--- config.mk ---
export PLATFORM = asap7
export DESIGN_NAME = mult_seq_unit
export DESIGN_NICKNAME = d
export VERILOG_FILES = /design/src/rtl/mult_seq_unit_pkg.sv /design/src/rtl/mult_seq_unit_cla.sv /design/src/rtl/mult_seq_unit.sv
export SDC_FILE = /design/constraint.sdc
export NUM_CORES = 1
export LEC_CHECK = 0
export BUFFER_PORTS_ARGS = -buffer_cell BUFx2_ASAP7_75t_R
export CORE_MARGIN = 1.5
export CORE_UTILIZATION = 51
export CORNER = TC
export DETAILED_ROUTE_END_ITERATION = 7
export PLACE_DENSITY = 0.86
export SLEW_MARGIN = 10
export SYNTH_ARGS = -nofsm -noshare
export SYNTH_HDL_FRONTEND = slang
export SYNTH_SLANG_ARGS = --single-unit
--- constraint.sdc ---
# times in ps, capacitances in fF
create_clock -name clk -period 430 [get_ports clk]
set_clock_uncertainty 15 [all_clocks]
set_input_delay 43 -clock clk [delete_from_list [all_inputs] [get_ports clk]]
set_output_delay 43 -clock clk [all_outputs]
set_load 2 [all_outputs]
--- src/rtl/mult_seq_unit_pkg.sv ---
// Shared definitions for the sequential MULTU unit: controller states and default width.
`ifndef MULT_SEQ_DEFS_SV
`define MULT_SEQ_DEFS_SV

package mult_seq_unit_pkg;

    // Default operand width of the multiplier datapath.
    localparam int unsigned MULT_WIDTH = 32;

    // Adder lookahead group size; WIDTH must be a multiple of this.
    localparam int unsigned CLA_GROUP = 4;

    // Controller states; encodings are fixed so HI/LO control decodes stay stable.
    typedef enum logic [1:0] {
        ST_IDLE = 2'd0,
        ST_RUN  = 2'd1,
        ST_DONE = 2'd2
    } mult_state_e;

endpackage

`endif

--- src/rtl/mult_seq_unit_cla.sv ---
// Carry-lookahead adder: 4-bit lookahead groups with group carries rippling between them.
`ifndef CLA_ADDER32_SV
`define CLA_ADDER32_SV

module CLA_Adder32
    import mult_seq_unit_pkg::*;
#(
    parameter int unsigned WIDTH = MULT_WIDTH
) (
    input  logic [WIDTH-1:0] a,
    input  logic [WIDTH-1:0] b,
    input  logic             cin,
    output logic [WIDTH-1:0] sum,
    output logic             cout
);

    localparam int unsigned GROUPS = WIDTH / CLA_GROUP;

    logic [WIDTH-1:0] g;
    logic [WIDTH-1:0] p;
    logic [WIDTH-1:0] c;
    logic [GROUPS:0]  gc;

    assign g     = a & b;
    assign p     = a ^ b;
    assign gc[0] = cin;

    // Per-group lookahead: every internal carry and the group carry-out come
    // straight from generate/propagate terms and the group carry-in.
    for (genvar k = 0; k < GROUPS; k++) begin : g_grp
        localparam int unsigned B = CLA_GROUP * k;

        assign c[B]     = gc[k];
        assign c[B + 1] = g[B] | (p[B] & gc[k]);
        assign c[B + 2] = g[B + 1] | (p[B + 1] & g[B]) | (p[B + 1] & p[B] & gc[k]);
        assign c[B + 3] = g[B + 2] | (p[B + 2] & g[B + 1]) | (p[B + 2] & p[B + 1] & g[B])
                        | (p[B + 2] & p[B + 1] & p[B] & gc[k]);
        assign gc[k + 1] = g[B + 3] | (p[B + 3] & g[B + 2]) | (p[B + 3] & p[B + 2] & g[B + 1])
                         | (p[B + 3] & p[B + 2] & p[B + 1] & g[B])
                         | (p[B + 3] & p[B + 2] & p[B + 1] & p[B] & gc[k]);
    end

    assign sum  = p ^ c;
    assign cout = gc[GROUPS];

endmodule

`endif

--- src/rtl/mult_seq_unit.sv ---
// Sequential unsigned shift-add multiplier for MULTU: one add per cycle into HI/LO.
module mult_seq_unit
    import mult_seq_unit_pkg::*;
#(
    parameter int unsigned WIDTH = MULT_WIDTH,
    parameter int unsigned CNT_W = $clog2(WIDTH)
) (
    input  logic             clk,
    input  logic             rst,
    input  logic             start,
    input  logic             abort,
    input  logic [WIDTH-1:0] mcand,
    input  logic [WIDTH-1:0] mplier,
    output logic             busy,
    output logic             done,
    output logic [WIDTH-1:0] hi,
    output logic [WIDTH-1:0] lo
);

    mult_state_e      state;
    logic [CNT_W-1:0] counter;
    logic [WIDTH-1:0] mcand_r;
    logic [WIDTH-1:0] addend;
    logic [WIDTH-1:0] sum;
    logic             carry;

    // Add the multiplicand only when the current multiplier bit (lo[0]) is set.
    assign addend = lo[0] ? mcand_r : '0;

    CLA_Adder32 #(
        .WIDTH (WIDTH)
    ) u_add (
        .a    (hi),
        .b    (addend),
        .cin  (1'b0),
        .sum  (sum),
        .cout (carry)
    );

    // Controller, iteration counter and HI/LO shift register; busy/done are registered state decodes.
    always_ff @(posedge clk or posedge rst) begin
        if (rst) begin
            state   <= ST_IDLE;
            counter <= '0;
            mcand_r <= '0;
            hi      <= '0;
            lo      <= '0;
            busy    <= 1'b0;
            done    <= 1'b0;
        end else begin
            case (state)
                ST_IDLE, ST_DONE: begin
                    if (start) begin
                        mcand_r <= mcand;
                        lo      <= mplier;
                        hi      <= '0;
                        counter <= CNT_W'(WIDTH - 1);
                        state   <= ST_RUN;
                        busy    <= 1'b1;
                        done    <= 1'b0;
                    end else begin
                        state <= ST_IDLE;
                        busy  <= 1'b0;
                        done  <= 1'b0;
                    end
                end
                ST_RUN: begin
                    if (abort) begin
                        state   <= ST_IDLE;
                        hi      <= '0;
                        lo      <= '0;
                        counter <= '0;
                        busy    <= 1'b0;
                        done    <= 1'b0;
                    end else begin
                        // {carry, sum, lo} shifted right by one; lo[0] has been consumed.
                        hi      <= {carry, sum[WIDTH-1:1]};
                        lo      <= {sum[0], lo[WIDTH-1:1]};
                        counter <= counter - 1'b1;
                        if (counter == '0) begin
                            state <= ST_DONE;
                            busy  <= 1'b0;
                            done  <= 1'b1;
                        end
                    end
                end
                default: begin
                    state <= ST_IDLE;
                    busy  <= 1'b0;
                    done  <= 1'b0;
                end
            endcase
        end
    end

endmodule

; Word level (Yosys, flattened, before mapping)
; Cells that the tools add are included.
; W data, S select, Z words.
[word_totals]
ff_bits = 105
latch_bits = 0
ramBits = 0
mem_bits_ro = 0
in_bits = 68
output_inout_bits = 66
word_cells = 239
n_memories = 0
[classes]
n_addsub = 1
multipliers = 0
div = 0
n_lt_le_gt_ge = 0
eq_ne = 4
n_shift = 0
muxes = 21
n_bitwise = 200
reduce_logical = 6
[op_table]
columns = operator, count
row1 = $mux W32, 5
row2 = $pmux W32 S2, 2
row3 = $and A1 B1 Y1, 121
row4 = $or A1 B1 Y1, 76
row5 = $xor A32 B32 Y32, 2
row6 = $and A32 B32 Y32, 1
row7 = $mux W5, 2
row8 = $pmux W5 S2, 1
row9 = $mux W1, 7
row10 = $logic_not A5 Y1, 1
row11 = $sub A5 B1 Y5 const B, 1
row12 = $mux W2, 2
row13 = $pmux W2 S2, 1
row14 = $reduce_and A2 Y1, 2
row15 = $ne A3 B3 Y1 const B, 1
row16 = $eq A2 B1 Y1 const B, 1
row17 = $eq A2 B2 Y1 const B, 1
row18 = $logic_not A2 Y1, 1
row19 = $ne A2 B2 Y1 const B, 1
row20 = $pmux W1 S2, 1
row21 = $reduce_bool A2 Y1, 1
row22 = $reduce_or A2 Y1, 1

; Longest topological paths before layout
; Gate-level depths: netlist (run 1).
[depth]
ltp_word = 23
depth_mapped = 15
mapped_depth_nobuf = 13

; Hierarchy
; From an unflattened synthesis (run 1), not the netlist that was laid out.
[unflattened]
hier_cells = 685
area_unflattened_um2 = 95.047
[by_module_without_submodules]
columns = mod, instances, cells_per_inst, area_each_um2, seq_area_each_um2
row1 = mult_seq_unit, 1, 500, 72.973, 39.045
row2 = CLA_Adder32, 1, 185, 22.074, 0.000

; Worst setup path before layout (run 1)
; OpenSTA, ideal clock, no wires.
[synth_path]
path_type = flip-flop to flip-flop
start = register lo[0]
end = register hi[10]
setup_ps = 21.7
arrival_ps = 406.2
t_required_ps = 393.3
path_slack_ps = -12.9
path_stages_with_launch = 16
n_path_buf = 2
period_less_slack_ps = 442.9
path_cell_list = DFFASRHQNx1 > BUFx6f > BUFx12f > OR4x1 > OAI21x1 > AOI22x1 > OR3x1 > NAND2x1 > NAND2x1 > NAND2x1 > INVx1 > OA21x2 > FAx1 > XOR2x2 > XNOR2x2 > AO32x1
[synth_between]
elab_chain_len = 13
word_cells_on_any_way = 33
classes_between = mux: 3 / bitwise: 30
[synth_lines]
columns = element, line
row1 = start: declaration, mult_seq_unit.sv:17  ; output logic [WIDTH-1:0] lo
row2 = start signal: assignment, mult_seq_unit.sv:55  ; lo <= mplier;
row3 = start signal: assignment, mult_seq_unit.sv:78  ; lo <= {sum[0], lo[WIDTH-1:1]};
row4 = $mux W32 *, mult_seq_unit.sv:28  ; assign addend = lo[0] ? mcand_r : '0;
row5 = $xor A32 B32 Y32 / $and A32 B32 Y32 (equally long branches), "mult_seq_unit_cla.sv:25, mult_seq_unit_cla.sv:24"
row6 = "$and A1 B1 Y1, on equally long branches", "mult_seq_unit_cla.sv:38, mult_seq_unit_cla.sv:39"
row7 = $or A1 B1 Y1 (tied with other cells), mult_seq_unit_cla.sv:38  ; assign gc[k + 1] = g[B + 3] | (p[B + 3] & g[B + 2]) | (p[B + 3] & p[B + 2] & g[B + 1])
row8 = $or A1 B1 Y1 / $and A1 B1 Y1 (equally long branches), "mult_seq_unit_cla.sv:38, mult_seq_unit_cla.sv:39"
row9 = $or A1 B1 Y1, mult_seq_unit_cla.sv:39  ; | (p[B + 3] & p[B + 2] & p[B + 1] & g[B])
row10 = $and A1 B1 Y1, mult_seq_unit_cla.sv:40  ; | (p[B + 3] & p[B + 2] & p[B + 1] & p[B] & gc[k]);
row11 = $or A1 B1 Y1, mult_seq_unit_cla.sv:40
row12 = $and A1 B1 Y1, mult_seq_unit_cla.sv:37  ; | (p[B + 2] & p[B + 1] & p[B] & gc[k]);
row13 = $or A1 B1 Y1, mult_seq_unit_cla.sv:37
row14 = $xor A32 B32 Y32 *, mult_seq_unit_cla.sv:43  ; assign sum = p ^ c;
row15 = $mux W32 *, mult_seq_unit.sv:68  ; if (abort) begin
row16 = $pmux W32 S2 *, mult_seq_unit.sv:51  ; case (state)
row17 = end signal: assignment, mult_seq_unit.sv:77  ; hi <= {carry, sum[WIDTH-1:1]};
row18 = end: declaration, mult_seq_unit.sv:16  ; output logic [WIDTH-1:0] hi,
; Mark *: on every way between the ends. The rest lies on a longest branch, timed or not.
; A chain may end at the register's enable or synchronous reset.

; Worst setup path in the final report (run 1)
[layout_path]
start = register lo[0]
end = register hi[14]
[layout_between]
elab_chain_len = 15
word_cells_on_any_way = 44
classes_between = mux: 3 / bitwise: 41
[layout_lines]
columns = element, line
row1 = $mux W32 *, mult_seq_unit.sv:28
row2 = $xor A32 B32 Y32 / $and A32 B32 Y32 (equally long branches), "mult_seq_unit_cla.sv:25, mult_seq_unit_cla.sv:24"
row3 = "$and A1 B1 Y1, on equally long branches", "mult_seq_unit_cla.sv:38, mult_seq_unit_cla.sv:39"
row4 = $or A1 B1 Y1 (tied with other cells), mult_seq_unit_cla.sv:38
row5 = $or A1 B1 Y1 / $and A1 B1 Y1 (equally long branches), "mult_seq_unit_cla.sv:38, mult_seq_unit_cla.sv:39"
row6 = $or A1 B1 Y1, mult_seq_unit_cla.sv:39
row7 = $and A1 B1 Y1, mult_seq_unit_cla.sv:40
row8 = $or A1 B1 Y1, mult_seq_unit_cla.sv:40
row9 = $and A1 B1 Y1, mult_seq_unit_cla.sv:40
row10 = $or A1 B1 Y1, mult_seq_unit_cla.sv:40
row11 = $and A1 B1 Y1, mult_seq_unit_cla.sv:37
row12 = $or A1 B1 Y1, mult_seq_unit_cla.sv:37
row13 = $xor A32 B32 Y32 *, mult_seq_unit_cla.sv:43
row14 = $mux W32 *, mult_seq_unit.sv:68
row15 = $pmux W32 S2 *, mult_seq_unit.sv:51
; Marks and branches as above.

==> results of run 1 <==
## registers in the layout, indices dropped and copies added (netlist names)
| signal | flops |
|---|---|
| hi | 32 |
| lo | 32 |
| mcand_r | 32 |
| counter | 5 |
| busy | 1 |
| done | 1 |
## layer usage
layer	track usage, %	share of wire, %	vias up
M1	-	-	2841
M2	22.04	33	4159
M3	20.49	51	606
M4	2.515	12	106
M5	2.634	4.1	6
M6	0	0.046	0
M7	0	0	-
## worst paths after layout
kind / startpoint / endpoint / slack [ps] / cells after the start
max: lo[0]$_DFFE_PP0P_ / hi[14]$_DFFE_PP0P_ / -18 / 14
min in group clk: abort / counter[4]$_DFFE_PP0P_ / 7 / 4
min reg2reg: counter[4]$_DFFE_PP0P_ / counter[4]$_DFFE_PP0P_ / 49 / 1
max reg2reg: lo[0]$_DFFE_PP0P_ / hi[14]$_DFFE_PP0P_ / -18 / 14
min: rst / mcand_r[16]$_DFFE_PP0P_ / -3 / 3
max in group asynchronous: rst / mcand_r[28]$_DFFE_PP0P_ / 276 / 4
## layout by cell type (no fill, tap or decap), types with 3 or more instances in the layout
master	n
NAND2x1	45
OA211x2	4
AO222x2	31
BUFx6f	4
XOR2x2	12
FAx1	3
AO221x1	7
TIEHIx1	103
OR2x2	30
OR4x1	3
XNOR2x2	30
OA21x2	53
BUFx4	9
INVx1	77
AND4x1	4
MAJx2	16
BUFx2	260
AO32x1	28
BUFx3	53
DFFASRHQNx1	103
NAND3x1	6
AO21x1	22
OR3x1	25
AOI22x1	3
OAI21x1	19
AOI21x1	4
AND3x1	5
NOR2x1	17
AND2x2	17
## critical path, stage by stage, from the launching register on
cell	delay (ps)
DFFASRHQNx1	70
BUFx10	32
OR3x1	40
NAND2x1	20
OA21x2	24
OA22x2	25
NAND2x1	14
NAND2x1	20
OAI21x1	15
AO21x1	27
NAND2x1	15
OA21x2	25
FAx1	18
XOR2x2	37
AO32x1	24
## power by group
| group | total, W | leakage (nW) | internal (W) | switching, W |
|---|---|---|---|---|
| clock network | 0.000159 | 2.07 | 0.0000495 | 0.000110 |
| registers | 0.000418 | 17.3 | 0.000347 | 0.0000715 |
| logic | 0.000700 | 73.7 | 0.000374 | 0.000326 |
| total | 0.00128 | 93.0 | 0.000770 | 0.000507 |
## stage by stage
| stage | power [W] | util (%) | setup TNS (ps) | hold slack, ps |
|---|---|---|---|---|
| after floorplan | 0.0009253 | - | -11.69 | 38.67 |
| after global placement | 0.001084 | 62.58 | -16.98 | 50.35 |
| after detailed placement | 0.001093 | 62.58 | -72.31 | 50.97 |
| after CTS | 0.001274 | 69.20 | -74.11 | 5.239 |
| after global routing | 0.001322 | 69.30 | -309.5 | 2.826 |
| final | 0.001278 | 69.30 | -123.8 | -3.441 |
## final cells by class
| cell class | count | area, um^2 | area share (%) |
|---|---|---|---|
| clock inverters | 7 | 0.9914 | 0.8108 |
| inverters | 78 | 3.441 | 2.814 |
| flip-flops and latches | 103 | 39.05 | 31.93 |
| multi-input cells | 395 | 45.65 | 37.33 |
| repair buffers | 321 | 24.87 | 20.34 |
| well taps | 98 | 2.858 | 2.337 |
| tie cells | 103 | 4.505 | 3.684 |
| clock buffers | 9 | 0.9185 | 0.7512 |
## logic make-up after synthesis
| logic type | after synthesis | synth area share, % |
|---|---|---|
| xor gates and xnor gates | 43 | 7.590 |
| buffers and inverters | 114 | 6.950 |
| AOI/OAI and AO/OA | 178 | 24.00 |
| and+or+nand+nor | 155 | 15.55 |
| other | 1 | 0.04804 |
| DFF | 103 | 42.88 |
| adders and majority gates | 19 | 2.978 |
## what timing repair did
item,in CTS,in global routing
cloned,1,0
setup buffers,2,2
endpoints found under the setup margin,11,16
resized for setup,6,0
hold buffers,127,0
endpoints found under the hold margin,115,0
pin swaps,3,2
==> reports/qor.csv, run 1 <==
metric,value,unit
status,"finished, violations left",
failing checks,"negative hold slack, negative setup slack",
RSZ-0062 raised after global routing,yes,
total clock sinks,103,
Clock Latency Late Sink,70,ps
vias in the first global route,7120,
first-pass GRT wire length,3435,um
Post-DP HPWL,1505,um
nets,1082,
min Tclk post-route,448.2,ps
WL M3,1117,um
synthesized area,91.05,um^2
count of state elements after synthesis,103,
Congestion Overflow GR,0,
critical path startpoint category,flip-flop,
ys async rst share,100.0,%
CP arrival,484,ps
Initial Util,51.60,%
Rows,49,
Antenna Nets Post-Route,0,
top_reg_cell synth,DFFASRHQNx1,
Core Region,176.5,um^2
clk root buf,BUFx4,
DIE WIDTH,16.36,um
GPL Wtd Cong,0.5386,
Worst VDD drop,3.338,mV
PD cells,10450,nW/um^2
post-synth top area share,42.88,%
min-delay worst type,in2async,
WS Path Type,reg2reg,
"Max FO, Critical Path",15,
Hold WS,-3.441,ps
WL final,2190,um
Max Transition Viols Final,0,
clock input transition at the sequential cells of the worst setup and hold paths,32,ps
synthesized area per cell,0.1485,um^2
WL/cell,1.966,um
remaining routing DRC violations,0,
Final Hold Violating Endpoints,3,
"top cells by area, synth","DFFASRHQNx1 43%, AO222x2 6.0%, OA21x2 5.9%",
Post-Layout Cell Count,1114,
TritonRoute pass-1 iters,4,
DP Area,110.4,um^2
Fill cells,866,
Max Freq,2.231,GHz
Worst setup EP type,flip-flop,
fin area,122.3,um^2
H-tree depth,3,
routed via count,7718,
"Req. time, crit path",465,ps
share of cells above drive strength 1,52.76,%
Port Buffers,133,
sequential share of the synthesized area,42.88,%
Area Growth Syn to Fin,34.30,%
placed cell count,966,
post-place setup slack,-14.51,ps
worst slew margin relative to its limit,42.15,%
Synth warnings,1,
n_diodes,0,
Syn Inst Count,613,
Setup-failing EPs final,12,
largest net degree at the start of global routing,88,
Die Y,16.36,um
Worst Tran Pin Value,185.1,ps
"count leader, synth",DFFASRHQNx1,
largest area contributor in the netlist,DFFASRHQNx1,
gr usage total,9.790,%
Detailed Route Iter0 Violations,254,
post-DR vias/cell,6.928,
CTS Buffer Depth,2,
TritonCTS clock tree,built,
Num CTS Buffers,9,
I/O pins,134,
final worst path period share,104.2,%
M4 wire len,257,um
max-cap viol count,0,
"top cells by count, synth","103 x DFFASRHQNx1, 78 x INVx1, 53 x OA21x2",
final setup margin,-18.23,ps
P_leak,93.04,nW
wl on M2,724,um
die area,267.7,um^2
synth unique cells,35,
Power figures use the tool's default switching activity.
==> run 2, diff against run 1 <==
Settings changed: CORE_UTILIZATION 51 to 45, PLACE_DENSITY 0.86 to 0.79.
==> run 2 against run 1 <==
Net effect: the run ends with negative setup slack unresolved; first-iteration DRC count decreased by 30%; clock power about the same; critical path depth increased by 1; critical endpoint is now hi[10]$_DFFE_PP0P_; power increased by 0.89%; sequential power about the same; wire length increased by 1.4%.
==> reports/qor.csv, run 2 (synthesis results as in run 1) <==
metric,value,unit,change
Num CTS Buffers,9,,unchanged
CP Buf/Inv Count,4,,+3
final worst path period share,104.1,%,-0.11 points
clk root buf,BUFx4,,
Area Growth Syn to Fin,35.95,%,
Core Region,199.4,um^2,+13%
PD cells,10410,nW/um^2,-0.33%
"Max FO, Critical Path",5,,-10
worst slew margin relative to its limit,38.19,%,-4.0 points
crit-path max cell delay,70,ps,about the same
Congestion Overflow GR,0,,unchanged
Setup-failing EPs final,9,,-3
Hold WS,6.658,ps,+10.10 ps
GR peak layer,M2,,
M3 usage,18.54,%,-1.9 points
TritonCTS clock tree,built,,
post-DR vias/cell,6.754,,-2.5%
Worst VDD drop,3.123,mV,-6.4%
top flop regs,"hi (32), lo (32), mcand_r (32)",,
routed via count,7639,,-1.0%
r2r setup slk,-18,ps,about the same
Rows,52,,+6.1%
"most common cell after layout, fill and taps aside",BUFx2,,
status,"finished, violations left",,
Max Freq,2.233,GHz,+0.11%
final setup margin,-17.75,ps,+0.4803 ps
M4 usage,1.810,%,-0.71 points
most frequent cells in the layout,"260 x BUFx2, 103 x DFFASRHQNx1, 103 x TIEHIx1",,
Hold Crit Depth,4,,
Port Buffers,133,,unchanged
I/O pins,134,,unchanged
Final Hold Violating Endpoints,0,,-3
R2R Path End,hi[10]$_DFFE_PP0P_,,
Max Transition Viols Final,0,,unchanged
TritonRoute pass-1 iters,4,,unchanged
min-delay src,mcand[6],,
H-tree depth,3,,unchanged
"Req. time, crit path",466,ps,about the same
Worst path most repeated cell,NAND2x1,,
max-cap viol count,0,,unchanged
die area,296.7,um^2,+11%
Detailed Route Iter0 Violations,177,,-30%
DIE WIDTH,17.22,um,+5.3%
largest net degree at the start of global routing,88,,unchanged
P_leak,95.29,nW,+2.4%
Worst setup EP type,flip-flop,,
CTS Buffer Depth,2,,unchanged
share of cells above drive strength 1,53.36,%,+0.60 points
nets,1093,,+1.0%
failing checks,negative setup slack,,
Initial Util,45.66,%,-5.9 points
clock input transition at the sequential cells of the worst setup and hold paths,34,ps,+2 ps
Post-DP HPWL,1494,um,-0.74%
Antenna Nets Post-Route,0,,unchanged
total clock sinks,103,,unchanged
GPL Wtd Cong,0.5442,,+1.0%
kind of cell adding the most delay to the critical path,compound AO/OA/AOI/OAI gates,,
hold endpoint,mcand_r[6]$_DFFE_PP0P_,,
remaining routing DRC violations,0,,unchanged
gr usage total,8.943,%,-0.85 points
CP arrival,484,ps,about the same
WL final,2220,um,+1.4%
M2 usage in global routing,19.85,%,-2.2 points
min Tclk post-route,447.8,ps,-0.4803 ps
WL/cell,1.963,um,-0.15%
RSZ-0062 raised after global routing,yes,,
Worst Tran Pin Value,197.8,ps,+12.67 ps
RR Startpoint,lo[0]$_DFFE_PP0P_,,
Clock Latency Late Sink,70,ps,about the same
WS Path Type,reg2reg,,
Die Y,17.22,um,+5.3%
Slowest cell on crit path,DFFASRHQNx1,,
vias in the first global route,7015,,-1.5%
reg2reg path depth,15,,+1
total power,0.001289,W,+0.89%
first-pass GRT wire length,3487,um,+1.5%
min-delay worst type,in2reg,,
Setup TNS,-74.33,ps,+49.42 ps
critical path startpoint category,flip-flop,,
n_diodes,0,,unchanged
crit path cell chain,BUFx6f > BUFx6f > OR3x1 > BUFx3 > OA21x2 > OA22x2 > NAND2x1 > NAND2x1 > NAND2x1 > INVx1 > OA21x2 > FAx1 > XOR2x2 > XNOR2x2 > AO32x1,,
-- run 2: metrics by stage --
stage                     util [%]  worst slack [ps]  instance area (um^2)  instances
final                        62.08            -17.75                 123.8       1131
after global routing         62.08            -31.84                 123.8       1131
after CTS                    61.85            -17.24                 123.3       1126
after detailed placement     55.67            -17.59                 111.0        976
after global placement       55.67            -9.053                 111.0        976
after floorplan                  -            -11.69                 95.51        715
-- run 2: worst min-delay path, cell delays in order --
cell,delay [ps]
BUFx2,15
BUFx2,17
OR2x2,21
OA21x2,16
-- run 2: final cells by class --
class / instances / area (um^2)
Tie cell: 103 / 4.505
Tap cell: 104 / 3.033
Clock inverter: 7 / 1.196
Inverter: 78 / 3.441
Sequential cell: 103 / 39.05
Timing Repair Buffer: 332 / 25.92
Fill cell: 978 / 75.61
Clock buffer: 9 / 0.9185
Multi-Input combinational cell: 395 / 45.72
-- run 2: timing repair --
item | in CTS | in global routing
hold buffers | 127 | 0
resized for setup | 12 | 3
endpoints found under the hold margin | 107 | 0
gates cloned | 4 | 0
setup buffers | 3 | 6
pin swaps | 9 | 11
endpoints found under the setup margin | 11 | 16
-- run 2: per-layer routing --
layer | up-vias | routed length [um]
M5 | 0 | 107
M2 | 4157 | 783
M6 | 0 | 0
M4 | 115 | 210
M1 | 2863 | -
M3 | 504 | 1118
M7 | - | 0
-- run 2: report_power, final --
part | total (W) | switching, W | internal (W)
combinational | 0.000713 | 0.000328 | 0.000385
sequential | 0.000416 | 0.0000692 | 0.000347
clock | 0.000160 | 0.000110 | 0.0000498
total | 0.00129 | 0.000507 | 0.000782
-- run 2: how the worst max path moves through the flow --
| stage | startpoint | endpoint | slack (ps) | cells after the start |
|---|---|---|---|---|
| after floorplan | lo[0]$_DFFE_PP0P_ | hi[10]$_DFFE_PP0P_ | -12 | 15 |
| after global placement | lo[0]$_DFFE_PP0P_ | hi[28]$_DFFE_PP0P_ | -9 | 11 |
| after detailed placement | lo[0]$_DFFE_PP0P_ | hi[28]$_DFFE_PP0P_ | -18 | 11 |
| after CTS | lo[0]$_DFFE_PP0P_ | hi[10]$_DFFE_PP0P_ | -17 | 15 |
| after global routing | lo[0]$_DFFE_PP0P_ | hi[10]$_DFFE_PP0P_ | -32 | 15 |
| final | lo[0]$_DFFE_PP0P_ | hi[10]$_DFFE_PP0P_ | -18 | 15 |
==> run 3, diff against run 2 <==
Settings changed: ABC_AREA from default to 1.
==> run 3 against run 2 <==
Net effect: the run still ends with negative setup slack unresolved; via count up 0.13%; sequential power down 7.0%; combinational power down 18%; fmax down 1.5%; core utilization down 1.5 points; final cell count up 5.7%; wire length down 3.7%; power down 12%; critical path depth up 1; hold slack worse by 1.7 ps; critical path type unchanged; largest cell class unchanged.
==> reports/qor.csv, run 3 <==
metric,value,unit,change
share of cells above drive strength 1,36.63,%,-17 points
WS Path Type,reg2reg,,
Initial Util,46.18,%,+0.52 points
clk root buf,BUFx4,,
Congestion Overflow GR,0,,unchanged
Syn Inst Count,716,,+17%
P_int,0.0006678,W,-15%
Detailed Route Iter0 Violations,158,,-11%
Worst path most repeated cell,NOR2x1,,
M4 wire len,188,um,-10%
Fill cells,1083,,+11%
"top cells by count, synth","138 x INVx1, 103 x DFFASRHQNx1, 83 x AO21x1",,
TritonCTS clock tree,built,,
CP arrival,490,ps,+5 ps
worst slew margin relative to its limit,46.86,%,+8.7 points
final worst path period share,105.8,%,+1.6 points
post-synth top area share,41.92,%,-0.96 points
"top cells by area, synth","DFFASRHQNx1 42%, AO21x1 7.8%, NOR2x1 7.0%",,
routed via count,7649,,+0.13%
Setup TNS,-200.6,ps,-126.3 ps
gr usage total,8.534,%,-0.41 points
die area,302.3,um^2,+1.9%
Core Region,201.7,um^2,+1.1%
top flop regs,"hi (32), lo (32), mcand_r (32)",,
switching share of power,40.97,%,+1.6 points
total power,0.001131,W,-12%
CTS Buffer Depth,2,,unchanged
I/O pins,134,,unchanged
post-place setup slack,-16.56,ps,+1.034 ps
largest net degree at the start of global routing,94,,+6.8%
synthesized area per cell,0.1301,um^2,-12%
Final Hold Violating Endpoints,0,,unchanged
Max Freq,2.199,GHz,-1.5%
PD cells,9258,nW/um^2,-11%
DIE WIDTH,17.39,um,+0.94%
final setup margin,-24.74,ps,-6.987 ps
Worst VDD drop,3.178,mV,+1.8%
top_reg_cell synth,DFFASRHQNx1,,
Max Transition Viols Final,0,,unchanged
GPL Wtd Cong,0.5436,,-0.11%
Gate power share,52.0,%,-3.3 points
Post-DP HPWL,1530,um,+2.4%
post-DR vias/cell,6.395,,-5.3%
final core area utilization,60.61,%,-1.5 points
total clock sinks,103,,unchanged
critical path startpoint category,flip-flop,,
Setup-failing EPs final,16,,+7
failing checks,negative setup slack,,
H-tree depth,3,,unchanged
Clock Latency Late Sink,68,ps,-2 ps
Clk pwr share,13.8,%,+1.4 points
n_diodes,0,,unchanged
sequential share of the synthesized area,41.92,%,-0.96 points
Num CTS Buffers,9,,unchanged
vias in the first global route,7095,,+1.1%
Slowest cell on crit path,DFFASRHQNx1,,
P_leak,93.38,nW,-2.0%
nets,1159,,+6.0%
remaining routing DRC violations,0,,unchanged
RSZ-0062 raised after global routing,yes,,
ys async rst share,100.0,%,unchanged
min-delay worst type,in2async,,
WL/cell,1.787,um,-9.0%
"count leader, synth",INVx1,,
Sw Pwr,0.0004636,W,-8.6%
status,"finished, violations left",,
synth unique cells,35,,unchanged
WL M3,1102,um,-1.4%
most frequent cells in the layout,"235 x BUFx2, 136 x INVx1, 103 x DFFASRHQNx1, 103 x TIEHIx1, 83 x AO21x1",,
first-pass GRT wire length,3402,um,-2.4%
WL final,2137,um,-3.7%
Worst Tran Pin Value,170.0,ps,-27.77 ps
min Tclk post-route,454.7,ps,+6.987 ps
"Max FO, Critical Path",8,,+3
Die Y,17.39,um,+0.94%
Worst setup EP type,flip-flop,,
"Req. time, crit path",465,ps,-2 ps
max-cap viol count,0,,unchanged
wl on M2,728,um,-7.0%
sequential share of power,34.2,%,+1.9 points
Rows,52,,unchanged
clock input transition at the sequential cells of the worst setup and hold paths,31,ps,-2 ps
Antenna Nets Post-Route,0,,unchanged
synthesized area,93.14,um^2,+2.3%
crit-path max cell delay,73,ps,+3 ps
count of state elements after synthesis,103,,unchanged
largest area contributor in the netlist,DFFASRHQNx1,,
"most common cell after layout, fill and taps aside",BUFx2,,
Hold WS,4.999,ps,-1.659 ps
crit path cell chain,BUFx6f > NOR2x2 > XOR2x2 > NAND2x2 > NOR3x1 > NOR2x1 > NAND2x2 > AOI21x1 > NOR2x1 > INVx1 > AND2x2 > NOR2x1 > INVx1 > AND2x2 > FAx1 > AO32x1,,
Area Growth Syn to Fin,31.23,%,
TritonRoute pass-1 iters,4,,unchanged
Synth warnings,1,,unchanged
Port Buffers,133,,unchanged
==> run 3: per-layer routing <==
layer,vias to the layer above,global-route usage [%],part of all wire [%]
M3,481,18.16,52
M7,-,0,0
M1,2970,-,-
M6,0,0,0
M2,4082,18.24,34
M4,116,1.706,8.8
M5,0,3.333,5.5
==> run 3: final timing paths <==
| path | slack (ps) | startpoint | end | depth (start not counted) |
|---|---|---|---|---|
| setup / recovery | -25 | lo[0]$_DFFE_PP0P_ | hi[13]$_DFFE_PP0P_ | 16 |
| hold / removal | 5 | rst | lo[15]$_DFFE_PP0P_ | 3 |
| setup reg to reg | -25 | lo[0]$_DFFE_PP0P_ | hi[13]$_DFFE_PP0P_ | 16 |
| hold reg to reg | 42 | hi[24]$_DFFE_PP0P_ | hi[24]$_DFFE_PP0P_ | 1 |
| max in group asynchronous | 272 | rst | mcand_r[16]$_DFFE_PP0P_ | 4 |
| min in group clk | 8 | mplier[19] | lo[19]$_DFFE_PP0P_ | 4 |
==> run 3: logic make-up (layout without fill, tap and decap cells) <==
group,count (synthesis),after routing,share of synthesized area [%]
AO/OA/AOI/OAI,203,203,23.06
flip-flops,103,103,41.92
adder cells (fa/ha/maj),3,3,0.6575
XOR/XNOR,24,24,4.133
other,1,103,0.04696
buffers and inverters,173,447,9.534
AND/OR/NAND/NOR,209,209,20.65
==> run 3: timing repair <==
action,CTS,global route
pin swaps,0,13
cloned,0,1
endpoints found under the setup margin,11,14
setup buffers,0,8
endpoints found under the hold margin,110,1
hold buffers,101,1
resized for setup,4,2
==> run 3: final cells by class <==
class | instances | area [um^2] | share of cell area [%]
Clock inverter | 4 | 0.3499 | 0.2863
Clock buffer | 11 | 1.298 | 1.062
Tap cell | 104 | 3.033 | 2.481
Tie cell | 103 | 4.505 | 3.686
Timing Repair Buffer | 291 | 22.32 | 18.26
Inverter | 141 | 6.255 | 5.118
Multi-Input combinational cell | 439 | 45.42 | 37.16
Sequential cell | 103 | 39.05 | 31.95
==> run 3: power groups by stage <==
stage          Clock [W]  Sequential [W]  Combinational (W)
2_1_floorplan          0        0.000390           0.000439
3_3_place_gp           0        0.000393           0.000560
3_5_place_dp           0        0.000394           0.000566
4_1_cts         0.000160        0.000386           0.000585
5_1_grt         0.000168        0.000391           0.000619
6_report        0.000157        0.000387           0.000588
==> run 3: through the flow <==
step,area [um^2],cells
after floorplan,97.67,818
after global placement,112.2,1071
after detailed placement,112.2,1071
after CTS,121.4,1187
after global routing,122.2,1196
final,122.2,1196
==> run 3: critical path, delay by kind of cell, from the launching register on <==
| family | cells | cell delay, ps |
|---|---|---|
| xor gates and xnor gates | 1 | 36 |
| AOI/OAI and AO/OA | 2 | 54 |
| buffers and inverters | 3 | 55 |
| adders and majority gates | 1 | 43 |
| DFF | 1 | 73 |
| and+or+nand+nor | 9 | 157 |
